### src/rtl/int_fu_pkg.sv
// Shared types and constants for the integer add/sub functional-unit scheduler.
package int_fu_pkg;

  localparam int unsigned DATA_W = 16;

  localparam logic OP_ADD = 1'b0;
  localparam logic OP_SUB = 1'b1;

  typedef enum logic [1:0] {
    ST_IDLE = 2'd0,
    ST_EXEC = 2'd1,
    ST_WB   = 2'd2
  } fu_state_t;

  // Operands captured at grant time.
  typedef struct packed {
    logic              op;
    logic [DATA_W-1:0] a;
    logic [DATA_W-1:0] b;
  } fu_operands_t;

endpackage

### src/rtl/int_fu_scheduler_if.sv
// Issue-request and writeback bundle between the scoreboard side and the FU scheduler.
interface int_fu_scheduler_if
  import int_fu_pkg::*;
#(
  parameter int unsigned NREQ = 4,
  parameter int unsigned TAGW = 4
);
  localparam int unsigned IDXW = (NREQ > 1) ? $clog2(NREQ) : 1;

  logic [NREQ-1:0]        req_valid;
  logic [NREQ-1:0]        req_ready;
  logic [NREQ-1:0]        req_op;
  logic [NREQ*DATA_W-1:0] req_a;
  logic [NREQ*DATA_W-1:0] req_b;
  logic [NREQ*TAGW-1:0]   req_dst;
  logic                   wb_valid;
  logic                   wb_ready;
  logic [DATA_W-1:0]      wb_data;
  logic                   wb_cout;
  logic [TAGW-1:0]        wb_dst;
  logic [IDXW-1:0]        wb_src;
  logic                   fu_busy;

  modport master (
    output req_valid, req_op, req_a, req_b, req_dst, wb_ready,
    input  req_ready, wb_valid, wb_data, wb_cout, wb_dst, wb_src, fu_busy
  );

  modport slave (
    input  req_valid, req_op, req_a, req_b, req_dst, wb_ready,
    output req_ready, wb_valid, wb_data, wb_cout, wb_dst, wb_src, fu_busy
  );

endinterface

### src/rtl/int_addsub.sv
// Combinational 16-bit carry-lookahead adder/subtractor; SUB is a + ~b + 1 and
// cout reports the borrow (a < b unsigned) for SUB.
module int_addsub
  import int_fu_pkg::*;
(
  input  logic [DATA_W-1:0] a,
  input  logic [DATA_W-1:0] b,
  input  logic              op,
  output logic [DATA_W-1:0] data,
  output logic              cout
);

  localparam int unsigned GRP_W = 4;
  localparam int unsigned NGRP  = DATA_W / GRP_W;

  logic [DATA_W:0] sum;

  // Two-level lookahead: 4-bit group generate/propagate, carries resolved per group.
  function automatic logic [DATA_W:0] cla_add(input logic [DATA_W-1:0] x,
                                               input logic [DATA_W-1:0] y,
                                               input logic              cin);
    logic [DATA_W-1:0] g;
    logic [DATA_W-1:0] p;
    logic [DATA_W:0]   c;
    logic [NGRP-1:0]   gg;
    logic [NGRP-1:0]   gp;
    g    = x & y;
    p    = x ^ y;
    c    = '0;
    c[0] = cin;
    for (int unsigned j = 0; j < NGRP; j++) begin
      gg[j] = 1'b0;
      gp[j] = 1'b1;
      for (int unsigned i = 0; i < GRP_W; i++) begin
        gg[j] = g[j*GRP_W+i] | (p[j*GRP_W+i] & gg[j]);
        gp[j] = gp[j] & p[j*GRP_W+i];
      end
    end
    for (int unsigned j = 0; j < NGRP; j++) begin
      c[(j+1)*GRP_W] = gg[j] | (gp[j] & c[j*GRP_W]);
      for (int unsigned i = 1; i < GRP_W; i++) begin
        c[j*GRP_W+i] = g[j*GRP_W+i-1] | (p[j*GRP_W+i-1] & c[j*GRP_W+i-1]);
      end
    end
    return {c[DATA_W], p ^ c[DATA_W-1:0]};
  endfunction

  always_comb begin
    sum  = cla_add(a, (op == OP_SUB) ? ~b : b, op == OP_SUB);
    data = sum[DATA_W-1:0];
    cout = (op == OP_SUB) ? ~sum[DATA_W] : sum[DATA_W];
  end

endmodule

### src/rtl/int_fu_scheduler.sv
// Round-robin scheduler sharing one add/sub unit among NREQ issue requesters,
// with a fixed LAT-cycle execute stage and a held writeback result.
module int_fu_scheduler
  import int_fu_pkg::*;
#(
  parameter int unsigned NREQ = 4,
  parameter int unsigned TAGW = 4,
  parameter int unsigned LAT  = 2
)(
  input logic               clk,
  input logic               rst,
  int_fu_scheduler_if.slave bus
);

  localparam int unsigned IDXW = (NREQ > 1) ? $clog2(NREQ) : 1;
  localparam int unsigned CNTW = (LAT > 1) ? $clog2(LAT) : 1;
  localparam logic [CNTW-1:0] CNT_INIT = CNTW'(LAT - 1);

  fu_state_t         state, state_next;
  logic [IDXW-1:0]   ptr, ptr_next;
  logic [CNTW-1:0]   cnt, cnt_next;
  fu_operands_t      opnd_q, opnd_next;
  logic [TAGW-1:0]   dst_q, dst_next;
  logic [IDXW-1:0]   src_q, src_next;

  logic              arb_any;
  logic [IDXW-1:0]   arb_idx;
  logic              grant;
  logic              sel_op;
  logic [DATA_W-1:0] sel_a, sel_b;
  logic [TAGW-1:0]   sel_dst;

  logic [DATA_W-1:0] alu_data;
  logic              alu_cout;

  logic              wb_valid_q, wb_valid_next;
  logic [DATA_W-1:0] wb_data_q, wb_data_next;
  logic              wb_cout_q, wb_cout_next;
  logic [TAGW-1:0]   wb_dst_q, wb_dst_next;
  logic [IDXW-1:0]   wb_src_q, wb_src_next;
  logic              fu_busy_q, fu_busy_next;

  // Search ptr+1, ptr+2, ... modulo NREQ for the first valid requester.
  always_comb begin : arb
    arb_any = 1'b0;
    arb_idx = '0;
    for (int unsigned k = 1; k <= NREQ; k++) begin
      int unsigned cand;
      cand = (32'(ptr) + k) % NREQ;
      if (!arb_any && bus.req_valid[IDXW'(cand)]) begin
        arb_any = 1'b1;
        arb_idx = IDXW'(cand);
      end
    end
  end

  always_comb begin : operand_mux
    sel_op  = OP_ADD;
    sel_a   = '0;
    sel_b   = '0;
    sel_dst = '0;
    for (int unsigned i = 0; i < NREQ; i++) begin
      if (32'(arb_idx) == i) begin
        sel_op  = bus.req_op[i];
        sel_a   = bus.req_a[i*DATA_W +: DATA_W];
        sel_b   = bus.req_b[i*DATA_W +: DATA_W];
        sel_dst = bus.req_dst[i*TAGW +: TAGW];
      end
    end
  end

  assign grant = (state == ST_IDLE) && arb_any;

  always_comb begin : ready_decode
    bus.req_ready = '0;
    if (grant) bus.req_ready[arb_idx] = 1'b1;
  end

  int_addsub u_addsub (
    .a    (opnd_q.a),
    .b    (opnd_q.b),
    .op   (opnd_q.op),
    .data (alu_data),
    .cout (alu_cout)
  );

  always_comb begin : fsm_next
    state_next   = state;
    ptr_next     = ptr;
    cnt_next     = cnt;
    opnd_next    = opnd_q;
    dst_next     = dst_q;
    src_next     = src_q;
    wb_data_next = wb_data_q;
    wb_cout_next = wb_cout_q;
    wb_dst_next  = wb_dst_q;
    wb_src_next  = wb_src_q;
    case (state)
      ST_IDLE: begin
        if (grant) begin
          ptr_next   = arb_idx;
          cnt_next   = CNT_INIT;
          opnd_next  = '{op: sel_op, a: sel_a, b: sel_b};
          dst_next   = sel_dst;
          src_next   = arb_idx;
          state_next = ST_EXEC;
        end
      end
      ST_EXEC: begin
        if (cnt != '0) begin
          cnt_next = cnt - CNTW'(1);
        end else begin
          wb_data_next = alu_data;
          wb_cout_next = alu_cout;
          wb_dst_next  = dst_q;
          wb_src_next  = src_q;
          state_next   = ST_WB;
        end
      end
      ST_WB: begin
        if (bus.wb_ready) state_next = ST_IDLE;
      end
      default: state_next = ST_IDLE;
    endcase
    wb_valid_next = (state_next == ST_WB);
    fu_busy_next  = (state_next != ST_IDLE);
  end

  always_ff @(posedge clk) begin : regs
    if (rst) begin
      state      <= ST_IDLE;
      ptr        <= IDXW'(NREQ - 1);
      cnt        <= '0;
      opnd_q     <= '0;
      dst_q      <= '0;
      src_q      <= '0;
      wb_valid_q <= 1'b0;
      wb_data_q  <= '0;
      wb_cout_q  <= 1'b0;
      wb_dst_q   <= '0;
      wb_src_q   <= '0;
      fu_busy_q  <= 1'b0;
    end else begin
      state      <= state_next;
      ptr        <= ptr_next;
      cnt        <= cnt_next;
      opnd_q     <= opnd_next;
      dst_q      <= dst_next;
      src_q      <= src_next;
      wb_valid_q <= wb_valid_next;
      wb_data_q  <= wb_data_next;
      wb_cout_q  <= wb_cout_next;
      wb_dst_q   <= wb_dst_next;
      wb_src_q   <= wb_src_next;
      fu_busy_q  <= fu_busy_next;
    end
  end

  assign bus.wb_valid = wb_valid_q;
  assign bus.wb_data  = wb_data_q;
  assign bus.wb_cout  = wb_cout_q;
  assign bus.wb_dst   = wb_dst_q;
  assign bus.wb_src   = wb_src_q;
  assign bus.fu_busy  = fu_busy_q;

endmodule

### src/flat_wrapper.sv
// flat-port wrapper written by rule: the top's interface ports become plain ports
module int_fu_scheduler_flat import int_fu_pkg::*;
#(
  parameter int unsigned NREQ = 4,
  parameter int unsigned TAGW = 4,
  parameter int unsigned LAT  = 2
)
  (clk, rst, bus_req_valid, bus_req_op, bus_req_a, bus_req_b, bus_req_dst, bus_wb_ready, bus_req_ready, bus_wb_valid, bus_wb_data, bus_wb_cout, bus_wb_dst, bus_wb_src, bus_fu_busy);
  int_fu_scheduler_if #(.NREQ(NREQ), .TAGW(TAGW)) bus_i ();
  input logic clk;
  input logic rst;
  input wire logic [$bits(bus_i.req_valid)-1:0] bus_req_valid;
  input wire logic [$bits(bus_i.req_op)-1:0] bus_req_op;
  input wire logic [$bits(bus_i.req_a)-1:0] bus_req_a;
  input wire logic [$bits(bus_i.req_b)-1:0] bus_req_b;
  input wire logic [$bits(bus_i.req_dst)-1:0] bus_req_dst;
  input wire logic [$bits(bus_i.wb_ready)-1:0] bus_wb_ready;
  output wire logic [$bits(bus_i.req_ready)-1:0] bus_req_ready;
  output wire logic [$bits(bus_i.wb_valid)-1:0] bus_wb_valid;
  output wire logic [$bits(bus_i.wb_data)-1:0] bus_wb_data;
  output wire logic [$bits(bus_i.wb_cout)-1:0] bus_wb_cout;
  output wire logic [$bits(bus_i.wb_dst)-1:0] bus_wb_dst;
  output wire logic [$bits(bus_i.wb_src)-1:0] bus_wb_src;
  output wire logic [$bits(bus_i.fu_busy)-1:0] bus_fu_busy;
  assign bus_i.req_valid = bus_req_valid;
  assign bus_i.req_op = bus_req_op;
  assign bus_i.req_a = bus_req_a;
  assign bus_i.req_b = bus_req_b;
  assign bus_i.req_dst = bus_req_dst;
  assign bus_i.wb_ready = bus_wb_ready;
  assign bus_req_ready = bus_i.req_ready;
  assign bus_wb_valid = bus_i.wb_valid;
  assign bus_wb_data = bus_i.wb_data;
  assign bus_wb_cout = bus_i.wb_cout;
  assign bus_wb_dst = bus_i.wb_dst;
  assign bus_wb_src = bus_i.wb_src;
  assign bus_fu_busy = bus_i.fu_busy;
  int_fu_scheduler #(.NREQ(NREQ), .TAGW(TAGW), .LAT(LAT)) u_core (.clk(clk), .rst(rst), .bus(bus_i));
endmodule
### config.mk
export PLATFORM = ihp-sg13g2
export DESIGN_NAME = int_fu_scheduler_flat
export DESIGN_NICKNAME = d
export VERILOG_FILES = /design/src/rtl/int_fu_pkg.sv /design/src/rtl/int_fu_scheduler_if.sv /design/src/rtl/int_addsub.sv /design/src/rtl/int_fu_scheduler.sv /design/src/flat_wrapper.sv
export SDC_FILE = /design/constraint.sdc
export NUM_CORES = 1
export LEC_CHECK = 0
export ABC_CLOCK_PERIOD_IN_PS = 3800
export BUFFER_PORTS_ARGS = -buffer_cell sg13g2_buf_2
export CAP_MARGIN = 30
export CORE_MARGIN = 24
export CORE_UTILIZATION = 58
export CTS_CLUSTER_DIAMETER = 60
export DETAILED_ROUTE_END_ITERATION = 8
export PLACE_DENSITY = 0.85
export SYNTH_ARGS = -nofsm -noshare
export SYNTH_HDL_FRONTEND = slang
export SYNTH_SLANG_ARGS = --single-unit
### constraint.sdc
create_clock -name clk -period 3.8 [get_ports clk]
set_input_delay 0.76 -clock clk [delete_from_list [all_inputs] [get_ports clk]]
set_output_delay 0.76 -clock clk [all_outputs]
set_load 0.01 [all_outputs]
### ihp-sg13g2_excerpts/config.mk
# Some lines of ihp-sg13g2/config.mk
# The design's config.mk overrides what is set with ?=.
export DONT_USE_CELLS += \
sg13g2_lgcp_1 \
sg13g2_sighold \
sg13g2_slgcp_1 \
sg13g2_dfrbp_2
export MIN_ROUTING_LAYER    ?= Metal2
export MAX_ROUTING_LAYER    ?= Metal5
### ihp-sg13g2_excerpts/tech.lef
# Some lines of ihp-sg13g2/lef/sg13g2_tech.lef
LAYER Metal2
  TYPE ROUTING ;
  DIRECTION VERTICAL ;
  PITCH 0.48 ;
  WIDTH 0.20 ;
END Metal2
LAYER Metal3
  TYPE ROUTING ;
  DIRECTION HORIZONTAL ;
  PITCH 0.42 ;
  WIDTH 0.20 ;
END Metal3
LAYER Metal4
  TYPE ROUTING ;
  DIRECTION VERTICAL ;
  PITCH 0.48 ;
  WIDTH 0.20 ;
END Metal4
LAYER Metal5
  TYPE ROUTING ;
  DIRECTION HORIZONTAL ;
  PITCH 0.42 ;
  WIDTH 0.20 ;
END Metal5
# Some lines of ihp-sg13g2/lef/sg13g2_stdcell.lef
SITE CoreSite
  CLASS CORE ;
  SIZE 0.48 BY 3.78 ;
END CoreSite
### ihp-sg13g2_excerpts/setRC.tcl
# Some lines of ihp-sg13g2/setRC.tcl
# Resistance in kohm and capacitance in pF, per um of wire. Final timing uses extracted values instead.
set_layer_rc -layer Metal2 -resistance 2.53519E-03 -capacitance 1.69121E-04
set_layer_rc -layer Metal3 -resistance 1.54329E-03 -capacitance 1.82832E-04
set_layer_rc -layer Metal4 -resistance 6.31424E-04 -capacitance 1.66454E-04
set_layer_rc -layer Metal5 -resistance 6.84051E-04 -capacitance 8.57431E-05
set_wire_rc -signal -resistance 2.07259E-03 -capacitance 1.73072E-04
set_wire_rc -clock -resistance 2.48603E-03 -capacitance 1.44812E-04
### ihp-sg13g2_excerpts/cells.lib
/* An excerpt, not the whole library; the values are those that the flow read. Cells: for some kinds
   of gate, the type with the most instances after synthesis of the first run. It also covers part
   of the worst setup path after layout of the first run. Some of that path's arcs have their delay
   table, with only the index points near the path's slews and loads. Everything else is left out.
   */
/* ihp-sg13g2/lib/sg13g2_stdcell_typ_1p20V_25C.lib */
library (sg13g2_stdcell_typ_1p20V_25C) {
  delay_model : table_lookup;
  capacitive_load_unit (1,pf);
  leakage_power_unit : "1pW";
  time_unit : "1ns";
  voltage_unit : "1V";
  nom_temperature : 25;
  nom_voltage : 1.2;
  operating_conditions (sg13g2_stdcell_typ_1p20V_25C) {
    process : 1;
    temperature : 25;
    voltage : 1.2;
  }
  lu_table_template (TIMING_DELAY_7x7ds1) {
    variable_1 : input_net_transition;
    variable_2 : total_output_net_capacitance;
  }
  cell (sg13g2_a21oi_1) {
    area : 9.072;
    cell_leakage_power : 114.477;
    pin (Y) {
      direction : "output";
      function : "!((A1*A2)+B1)";
      max_capacitance : 0.3;
    }
    pin (A1) {
      direction : "input";
      capacitance : 0.00301392;
    }
    pin (A2) {
      direction : "input";
      capacitance : 0.00304949;
    }
    pin (B1) {
      direction : "input";
      capacitance : 0.00287829;
    }
  }
  cell (sg13g2_buf_1) {
    area : 7.2576;
    cell_leakage_power : 110.317;
    pin (X) {
      direction : "output";
      function : "A";
      max_capacitance : 0.3;
    }
    pin (A) {
      direction : "input";
      capacitance : 0.00226339;
    }
  }
  cell (sg13g2_buf_2) {
    area : 9.072;
    pin (X) {
      direction : "output";
      function : "A";
      max_capacitance : 0.6;
      timing () {
        related_pin : "A";
        timing_sense : positive_unate;
        timing_type : combinational;
        cell_rise (TIMING_DELAY_7x7ds1) {
          index_1 ("0.0186, 0.0966, 0.174");
          index_2 ("0.001, 0.0468");
          values ( \
            "0.0560683, 0.126202", \
            "0.0935084, 0.164723", \
            "0.117733, 0.190429" \
          );
        }
      }
    }
    pin (A) {
      direction : "input";
      capacitance : 0.00261926;
    }
  }
  cell (sg13g2_dfrbpq_1) {
    area : 48.9888;
    cell_leakage_power : 510.516;
    pin (Q) {
      direction : "output";
      function : "IQ";
      max_capacitance : 0.3;
    }
    pin (CLK) {
      direction : "input";
      capacitance : 0.00276968;
    }
    pin (D) {
      direction : "input";
      capacitance : 0.00141962;
    }
    pin (RESET_B) {
      direction : "input";
      capacitance : 0.00508666;
    }
    ff (IQ,IQN) {
      clear : "RESET_B'";
      clocked_on : "CLK";
      next_state : "D";
    }
  }
  cell (sg13g2_mux4_1) {
    area : 38.1024;
    cell_leakage_power : 464.975;
    pin (X) {
      direction : "output";
      function : "(A0*(!S0*!S1))+(A1*(S0*!S1))+(A2*(!S0*S1))+(A3*(S0*S1))";
      max_capacitance : 0.3;
    }
    pin (A0) {
      direction : "input";
      capacitance : 0.0027824;
    }
    pin (A1) {
      direction : "input";
      capacitance : 0.00275974;
    }
    pin (A2) {
      direction : "input";
      capacitance : 0.00278105;
    }
    pin (A3) {
      direction : "input";
      capacitance : 0.00284281;
    }
    pin (S0) {
      direction : "input";
      capacitance : 0.00824878;
    }
    pin (S1) {
      direction : "input";
      capacitance : 0.00501805;
    }
  }
  cell (sg13g2_nand2_1) {
    area : 7.2576;
    cell_leakage_power : 81.2456;
    pin (Y) {
      direction : "output";
      function : "!(A*B)";
      max_capacitance : 0.3;
      timing () {
        related_pin : "B";
        timing_sense : negative_unate;
        timing_type : combinational;
        cell_fall (TIMING_DELAY_7x7ds1) {
          index_1 ("0.3294, 0.6408");
          index_2 ("0.0234, 0.039, 0.0648");
          values ( \
            "0.247586, 0.323694, 0.43819", \
            "0.327295, 0.421046, 0.55329" \
          );
        }
      }
    }
    pin (A) {
      direction : "input";
      capacitance : 0.00288593;
    }
    pin (B) {
      direction : "input";
      capacitance : 0.00297812;
    }
  }
  cell (sg13g2_nor2_1) {
    area : 7.2576;
    pin (Y) {
      direction : "output";
      function : "!(A+B)";
      max_capacitance : 0.3;
      timing () {
        related_pin : "A";
        timing_sense : negative_unate;
        timing_type : combinational;
        cell_fall (TIMING_DELAY_7x7ds1) {
          index_1 ("0.0186, 0.0966");
          index_2 ("0.001, 0.0234, 0.039");
          values ( \
            "0.025147, 0.0766595, 0.111257", \
            "0.0514367, 0.123247, 0.160424" \
          );
        }
      }
    }
    pin (A) {
      direction : "input";
      capacitance : 0.00304068;
    }
    pin (B) {
      direction : "input";
      capacitance : 0.00291906;
    }
  }
  cell (sg13g2_nor3_1) {
    area : 9.072;
    pin (Y) {
      direction : "output";
      function : "!(A+B+C)";
      max_capacitance : 0.3;
      timing () {
        related_pin : "B";
        timing_sense : negative_unate;
        timing_type : combinational;
        cell_rise (TIMING_DELAY_7x7ds1) {
          index_1 ("0.0186, 0.0966");
          index_2 ("0.039, 0.0648");
          values ( \
            "0.406929, 0.632144", \
            "0.436026, 0.66196" \
          );
        }
      }
    }
    pin (A) {
      direction : "input";
      capacitance : 0.00301098;
    }
    pin (B) {
      direction : "input";
      capacitance : 0.00302226;
    }
    pin (C) {
      direction : "input";
      capacitance : 0.00289876;
    }
  }
}
# The excerpt's cells in the synthesized netlist of the first run
[synth_cell_usage]
columns = ["lib_cell", "n", "area_um2"]
rows = [
  ["nand2_1", 125, 907.2],
  ["a21oi_1", 77, 698.5],
  ["dfrbpq_1", 68, 3331.2],
  ["buf_1", 46, 333.8],
  ["mux4_1", 37, 1409.8],
  ["nor2_1", 32, 232.2],
  ["nor3_1", 21, 190.5],
  ["buf_2", 15, 136.1],
  ["types not in the excerpt (23)", 201, 2209.7],
  ["total", 622, 9449.1],
]

# Cell delays on the worst setup path of the routed design of the first run
# Extracted parasitics: loads include the wires, and delays are computed at the effective capacitance, not at the whole load.
[layout_launch]
path_kind = "input port to output port"
input_arrival_ns = 0.7600
[layout_path_arcs]
columns = ["lib_cell", "arc", "edges", "wire_delay_in_ns", "input_slew_ns", "load_cap_pF", "cell_delay_ns", "out_arrival_ns"]
rows = [
  ["buf_2", "A -> X", "rise -> rise", 0.0001, 0.0001, 0.0181, 0.0732, 0.8332],
  ["nor2b_1", "B_N -> Y", "rise -> rise", 0.0002, 0.0462, 0.0072, 0.1201, 0.9535],
  ["nor2_1", "A -> Y", "rise -> fall", 0.0000, 0.0815, 0.0054, 0.0596, 1.0131],
  ["nor3_1", "B -> Y", "fall -> rise", 0.0001, 0.0383, 0.0390, 0.4141, 1.4272],
  ["nand2_1", "B -> Y", "rise -> fall", 0.0002, 0.5052, 0.0247, 0.2996, 1.7271],
  ["nor2_1", "B -> Y", "fall -> rise", 0.0004, 0.2290, 0.0064, 0.1198, 1.8473],
  ["buf_2", "A -> X", "rise -> rise", 0.0001, 0.1004, 0.0153, 0.1168, 1.9642],
]
[layout_path_end]
arrival_time_ns = 1.9644
required_time_ns = 3.0400
path_slack_ns = 1.0756

==> impl_metrics.toml, run 1 <==
[run]
drv_cap = 0

[place]
place_ws_ns = 0.952
portBuffers = 183
placed_cells = 859
place_congestion = 0.626
hpwl_mm = 21.1

[worst_setup_path]
crit_path_cell_trace = "buf_2 > nor2b_1 > nor2_1 > nor3_1 > nand2_1 > nor2_1 > buf_2"
critical_path_class = "input port to output pin"
cp.arrival_ns = 1.96
required_ns = 3.04
critPathMaxFanout = 8
startpoint_type = "input port"
max_stage_delay_ns = 0.41
cp_slowest_cell = "nor3_1"
setup.worst_path.end_class = "output pin"

[timing]
final.min_clock_period_ns = 2.72
setup_viol = 0
finClkSkew_ns = 0.00910
min_period_over_period = 0.717
hold_violations = 0
maxSlewViolCount = 0
rsz0062_at_grt = "no"
fin_setup_tns_ns = 0
setup_ws_ns = 1.08
tightest_slew_ns = 0.592
fmax_mhz = 367
drv_fanout = 1
relSlewSlack = 0.764

[synthesis]
synth.cells.most_frequent = "nand2_1 (125), a21oi_1 (77), dfrbpq_1 (68), buf_1 (46), mux4_1 (37)"
yosysUniqueCellTypes = 31
yosysTopAreaCell = "dfrbpq_1"
synth-seq-area-share = 0.353
syn_inst = 622
synth_area_sq_um = 9450
synth_area_per_cell_sq_um = 15.2
synth_ff_type = "dfrbpq_1"
ys_seq_elements = 68
synth_top_area_frac = 0.353
ys.warnings.count = 1
yosys-top-cells-area = "dfrbpq_1 (35%), mux4_1 (15%), nand2_1 (9.6%)"
yosysMostFrequentCell = "nand2_1"

[floorplanning]
core_sq_um = 15900
fp.dieH_um = 176
rows = 33
io_pins = 184
start_util = 0.596
taps = 0
die_x_um = 176
dieArea_sq_um = 30800

[detailed_routing]
drt-initial-drc-count = 352
drtPass1Iterations = 5
vias = 5289
metal4_length_mm = 1.11
wl_metal3_mm = 11.3
wl_per_cell_um = 28.1
drc = 0
ant_nets = 0
wl_metal2_mm = 12.5
drt_wl_total_mm = 24.9
via_per_inst = 5.96

[cells_and_area]
syn2layout_area_growth_pct = 25.9
fillers = 712
diodes = 0
nets = 1033
fin_cells = 888
drive_gt1_frac = 0.226

[cts]
root_buffer = "buf_4"
ctsHoldBuffers = 0
post_cts_resized = 0
cts_setup_buffers = 0
cts.sinks = 68
cts_buffer_depth = 2
cts.clk_slew.worst_paths_ns = 0.03
insertion_delay_ns = 0.34
cts_buffers = 17
htree_num_levels = 4
cts_tree = "built"

[power_and_ir_drop]
p_leak_nw = 321
power_density_nw_per_um2 = 211
ir_worst_vdd_uv = 3040
finalPower_mw = 2.50

[global_route]
overflow = 0
grt_pass1_vias = 5275
grt_first_pass_wirelength_mm = 37.4
antenna_found_initial = 0
grt_max_degree = 17
grt_use_total = 0.109

[outcome]
status = "complete, but fails checks"
violations = "fanout limit"

[hold_path]
hp-class = "flop to flop"
## metrics by stage
stage / util / hold WS (ns) / instance area, sq um
final: 0.750 / 0.291 / 11900
after global routing: 0.750 / 0.313 / 11900
after CTS: 0.750 / 0.297 / 11900
after detailed placement: 0.721 / 0.286 / 11400
after global placement: 0.721 / 0.279 / 11400
after floorplan: - / 0.273 / 9940
## report_power, final
| part | internal [mW] | switching, mW | total (mW) |
|---|---|---|---|
| Sequential | 1.10 | 0.0776 | 1.18 |
| Clock | 0.327 | 0.220 | 0.547 |
| Combinational | 0.394 | 0.385 | 0.779 |
## critical path, delay by kind of cell
kind	cells	cell delay (ns)
simple gates	5	1.01
buf+inv	2	0.19
## kinds of logic (layout without fill, tap and decap cells)
group,Yosys count,in the layout,share of synthesized area
simple gates,276,276,0.242
compound gates,121,121,0.125
buf+inv,76,275,0.0626
flops,68,68,0.353
mux,42,42,0.159
xor+xnor,38,38,0.0584
other cells,1,68,0.000768
## path summary, 6_finish.rpt
path	endpoint	slack (ns)	start	cells past startpoint
max	bus_req_ready[3]	1.08	bus_req_valid[3]	7
min	u_core.bus.wb_data[10]	0.29	u_core.bus.wb_data[10]	2
max reg2reg	u_core.bus.wb_data[13]	1.47	u_core.opnd_q[32]	12
min reg2reg	u_core.bus.wb_data[10]	0.29	u_core.bus.wb_data[10]	2
## layer usage
layer | track usage | vias to the layer above | part of all wire
Metal1 | - | 2689 | -
Metal2 | 0.268 | 2391 | 0.50
Metal3 | 0.173 | 209 | 0.45
Metal4 | 0.00526 | 0 | 0.044
Metal5 | 0 | - | 0
## registers in the layout (all words and copies together) (netlist names)
| name | count |
|---|---|
| u_core.opnd_q | 33 |
| u_core.bus.wb_data | 16 |
| u_core.bus.wb_dst | 4 |
| u_core.dst_q | 4 |
| u_core.bus.wb_src | 2 |
| u_core.ptr | 2 |
| u_core.src_q | 2 |
| u_core.bus.fu_busy | 1 |
| u_core.bus.wb_cout | 1 |
| u_core.bus.wb_valid | 1 |
| u_core.cnt | 1 |
| u_core.state | 1 |
## final cells by class
class	instances	area, sq um	area share
multi-input cells	477	5520	0.464
flip-flops and latches	68	3330	0.280
repair buffers	232	2020	0.169
tie cells	68	494	0.0415
clock buffers	17	392	0.0330
inverters	14	76.2	0.00641
clock inverters	12	65.3	0.00549
## cell usage in the layout, fill, tap and decap left out, types with 13 or more instances in the layout
cell type	instances
dfrbpq_1	68
tiehi	68
o21ai_1	23
nand3_1	19
nand2b_1	23
xor2_1	17
xnor2_1	21
a21oi_1	77
nor2_1	32
buf_1	49
nor3_1	21
and2_1	13
buf_2	183
mux4_1	37
inv_1	26
nand2_1	125
buf_8	16
or2_1	13
Note: power is estimated with default switching activity, not from simulation.
==> inputs of run 2 (changes only) <==
--- a/config.mk
+++ b/config.mk
@@ -5,14 +5,14 @@
 export SDC_FILE = /design/constraint.sdc
 export NUM_CORES = 1
 export LEC_CHECK = 0
-export ABC_CLOCK_PERIOD_IN_PS = 3800
+export ABC_CLOCK_PERIOD_IN_PS = 2400
 export BUFFER_PORTS_ARGS = -buffer_cell sg13g2_buf_2
 export CAP_MARGIN = 30
 export CORE_MARGIN = 24
-export CORE_UTILIZATION = 58
+export CORE_UTILIZATION = 49
 export CTS_CLUSTER_DIAMETER = 60
 export DETAILED_ROUTE_END_ITERATION = 8
-export PLACE_DENSITY = 0.85
+export PLACE_DENSITY = 0.76
 export SYNTH_ARGS = -nofsm -noshare
 export SYNTH_HDL_FRONTEND = slang
 export SYNTH_SLANG_ARGS = --single-unit
==> constraint.sdc (replaced) <==
create_clock -name clk -period 2.4 [get_ports clk]
set_input_delay 0.48 -clock clk [delete_from_list [all_inputs] [get_ports clk]]
set_output_delay 0.48 -clock clk [all_outputs]
set_load 0.01 [all_outputs]
==> impl_metrics.toml, run 2 (same netlist as run 1, synthesis figures left out) <==
[outcome]
status = "complete, but fails checks"
violations = "fanout limit"

[cells_and_area]
top_register = "u_core.opnd_q"
fin_area_sq_um = 12300
mostFrequentLayoutCell = "buf_2"
nets = 1039
largest_reg_flops = 33
diodes = 0
fillers = 960
drive_gt1_frac = 0.228
syn2layout_area_growth_pct = 30.2
mostFrequentLayoutCells = "buf_2 (186), nand2_1 (125), a21oi_1 (77), dfrbpq_1 (68), tiehi (68)"

[worst_setup_path]
reg2regPathDepth = 12
crit-reg2reg-launch = "u_core.opnd_q[32]"
crit_path_cell_trace = "buf_2 > buf_1 > xor2_1 > and2_1 > or4_1 > and3_1 > a221oi_1 > nand3_1 > and2_1 > a22oi_1 > xnor2_1 > a21oi_1"
path_common_cell = "and2_1"
r2r-end = "u_core.bus.wb_data[13]"
critical_path_class = "flop to flop"
cp.arrival_ns = 2.23
setup.worst_path.end_class = "flop"
max_stage_delay_ns = 0.28
rrSetupSlack_ns = 0.35
crit_family = "simple AND/OR/NAND/NOR gates"
crit_buf_inv = 2
cp.depth = 12
critPathMaxFanout = 8
required_ns = 2.58
startpoint_type = "flop"
cp_slowest_cell = "a221oi_1"

[timing]
tightest_slew_ns = 0.383
maxSlewViolCount = 0
drv_fanout = 1
hold_violations = 0
setup_viol = 0
min_period_over_period = 0.855
final.min_clock_period_ns = 2.05
rsz0062_at_grt = "no"
fmax_mhz = 487
fin_setup_tns_ns = 0
relSlewSlack = 0.847
finClkSkew_ns = 0.0113

[floorplanning]
fp.dieH_um = 187
rows = 36
taps = 0
io_pins = 184
die_x_um = 187
start_util = 0.501
dieArea_sq_um = 34900
core_sq_um = 18900

[global_route]
grt_use_total = 0.0958
grt_first_pass_wirelength_mm = 37.3
antenna_found_initial = 0
overflow = 0
grt_max_degree = 17
grt_pass1_vias = 5474

[place]
hpwl_mm = 20.5
portBuffers = 183
place_congestion = 0.617
dpl_cell_area_sq_um = 11500

[hold_path]
worst_hold_path.num_cells = 2
hp-class = "flop to flop"
min_to = "u_core.bus.wb_data[10]"
worstHoldStart = "u_core.bus.wb_data[10]"

[detailed_routing]
ant_nets = 0
vias = 5146
wl_metal2_mm = 12.4
drc = 0
drt_wl_total_mm = 24.4
wl_per_cell_um = 27.3
drtPass1Iterations = 4
via_per_inst = 5.76
wl_metal3_mm = 11.3
metal4_length_um = 666
drt-initial-drc-count = 285

[cts]
cts_tree = "built"
root_buffer = "buf_8"
cts_buffers = 17
post_cts_resized = 0
cts_buffer_depth = 2
insertion_delay_ns = 0.30
cts.clk_slew.worst_paths_ns = 0.03
cts.sinks = 68
htree_num_levels = 4
ctsHoldBuffers = 0
cts_setup_buffers = 0

[run]
drv_cap = 0

[power_and_ir_drop]
power_density_nw_per_um2 = 368
p_leak_nw = 493
ir_worst_vdd_uv = 4960
[run 2: changes by cell type in the layout (fill, tap and decap cells not counted)]
cell / previous run / this run
buf_1: 49 / 52
buf_16: 0 / 16
buf_2: 183 / 186
buf_4: 1 / 0
buf_8: 16 / 1
[run 2: worst reg2reg max path, stage delays in order (launching register included)]
cell and delay, ns:
dfrbpq_1 0.20, buf_2 0.15, buf_1 0.15, xor2_1 0.12, and2_1 0.13, or4_1 0.18, and3_1 0.10, a221oi_1 0.28
nand3_1 0.22, and2_1 0.13, a22oi_1 0.08, xnor2_1 0.11, a21oi_1 0.07
[run 2: worst max path at each step]
stage,startpoint,endpoint
after floorplan,bus_req_valid[3],bus_req_ready[0]
after global placement,bus_req_valid[3],u_core.opnd_q[5]
after detailed placement,u_core.opnd_q[32],u_core.bus.wb_data[13]
after CTS,u_core.opnd_q[32],u_core.bus.wb_data[13]
after global routing,u_core.opnd_q[32],u_core.bus.wb_data[13]
final,u_core.opnd_q[32],u_core.bus.wb_data[13]
[run 2: per-stage QoR]
stage          power, mW  std cells  hold WS, ns   util  worst slack [ns]
2_1_floorplan       2.78        689        0.273      -             0.590
3_3_place_gp        3.06        865        0.278  0.608             0.430
3_5_place_dp        3.10        865        0.281  0.608             0.367
4_1_cts             4.55        894        0.290  0.652             0.318
5_1_grt             4.74        894        0.296  0.652            0.0726
6_report            4.53        894        0.284  0.652             0.348
[run 2: area by class of cell]
| cell class | count | area (sq um) | share of cell area |
|---|---|---|---|
| repair buffers | 238 | 2060 | 0.168 |
| clock inverters | 12 | 65.3 | 0.00531 |
| inverters | 14 | 76.2 | 0.00620 |
| tie cells | 68 | 494 | 0.0401 |
| clock buffers | 17 | 749 | 0.0609 |
| multi-input cells | 477 | 5520 | 0.449 |
| flip-flops and latches | 68 | 3330 | 0.271 |
[run 2: layer usage]
layer   share of wire  track usage  vias up
Metal2           0.51        0.231     2335
Metal1              -            -     2710
Metal4          0.027      0.00261        0
Metal3           0.46        0.157      101
Metal5              0            0        -
[run 2: power breakdown]
group          internal (mW)  switching (mW)
logic                  0.629           0.607
clock network           1.01           0.414
registers               1.75           0.123
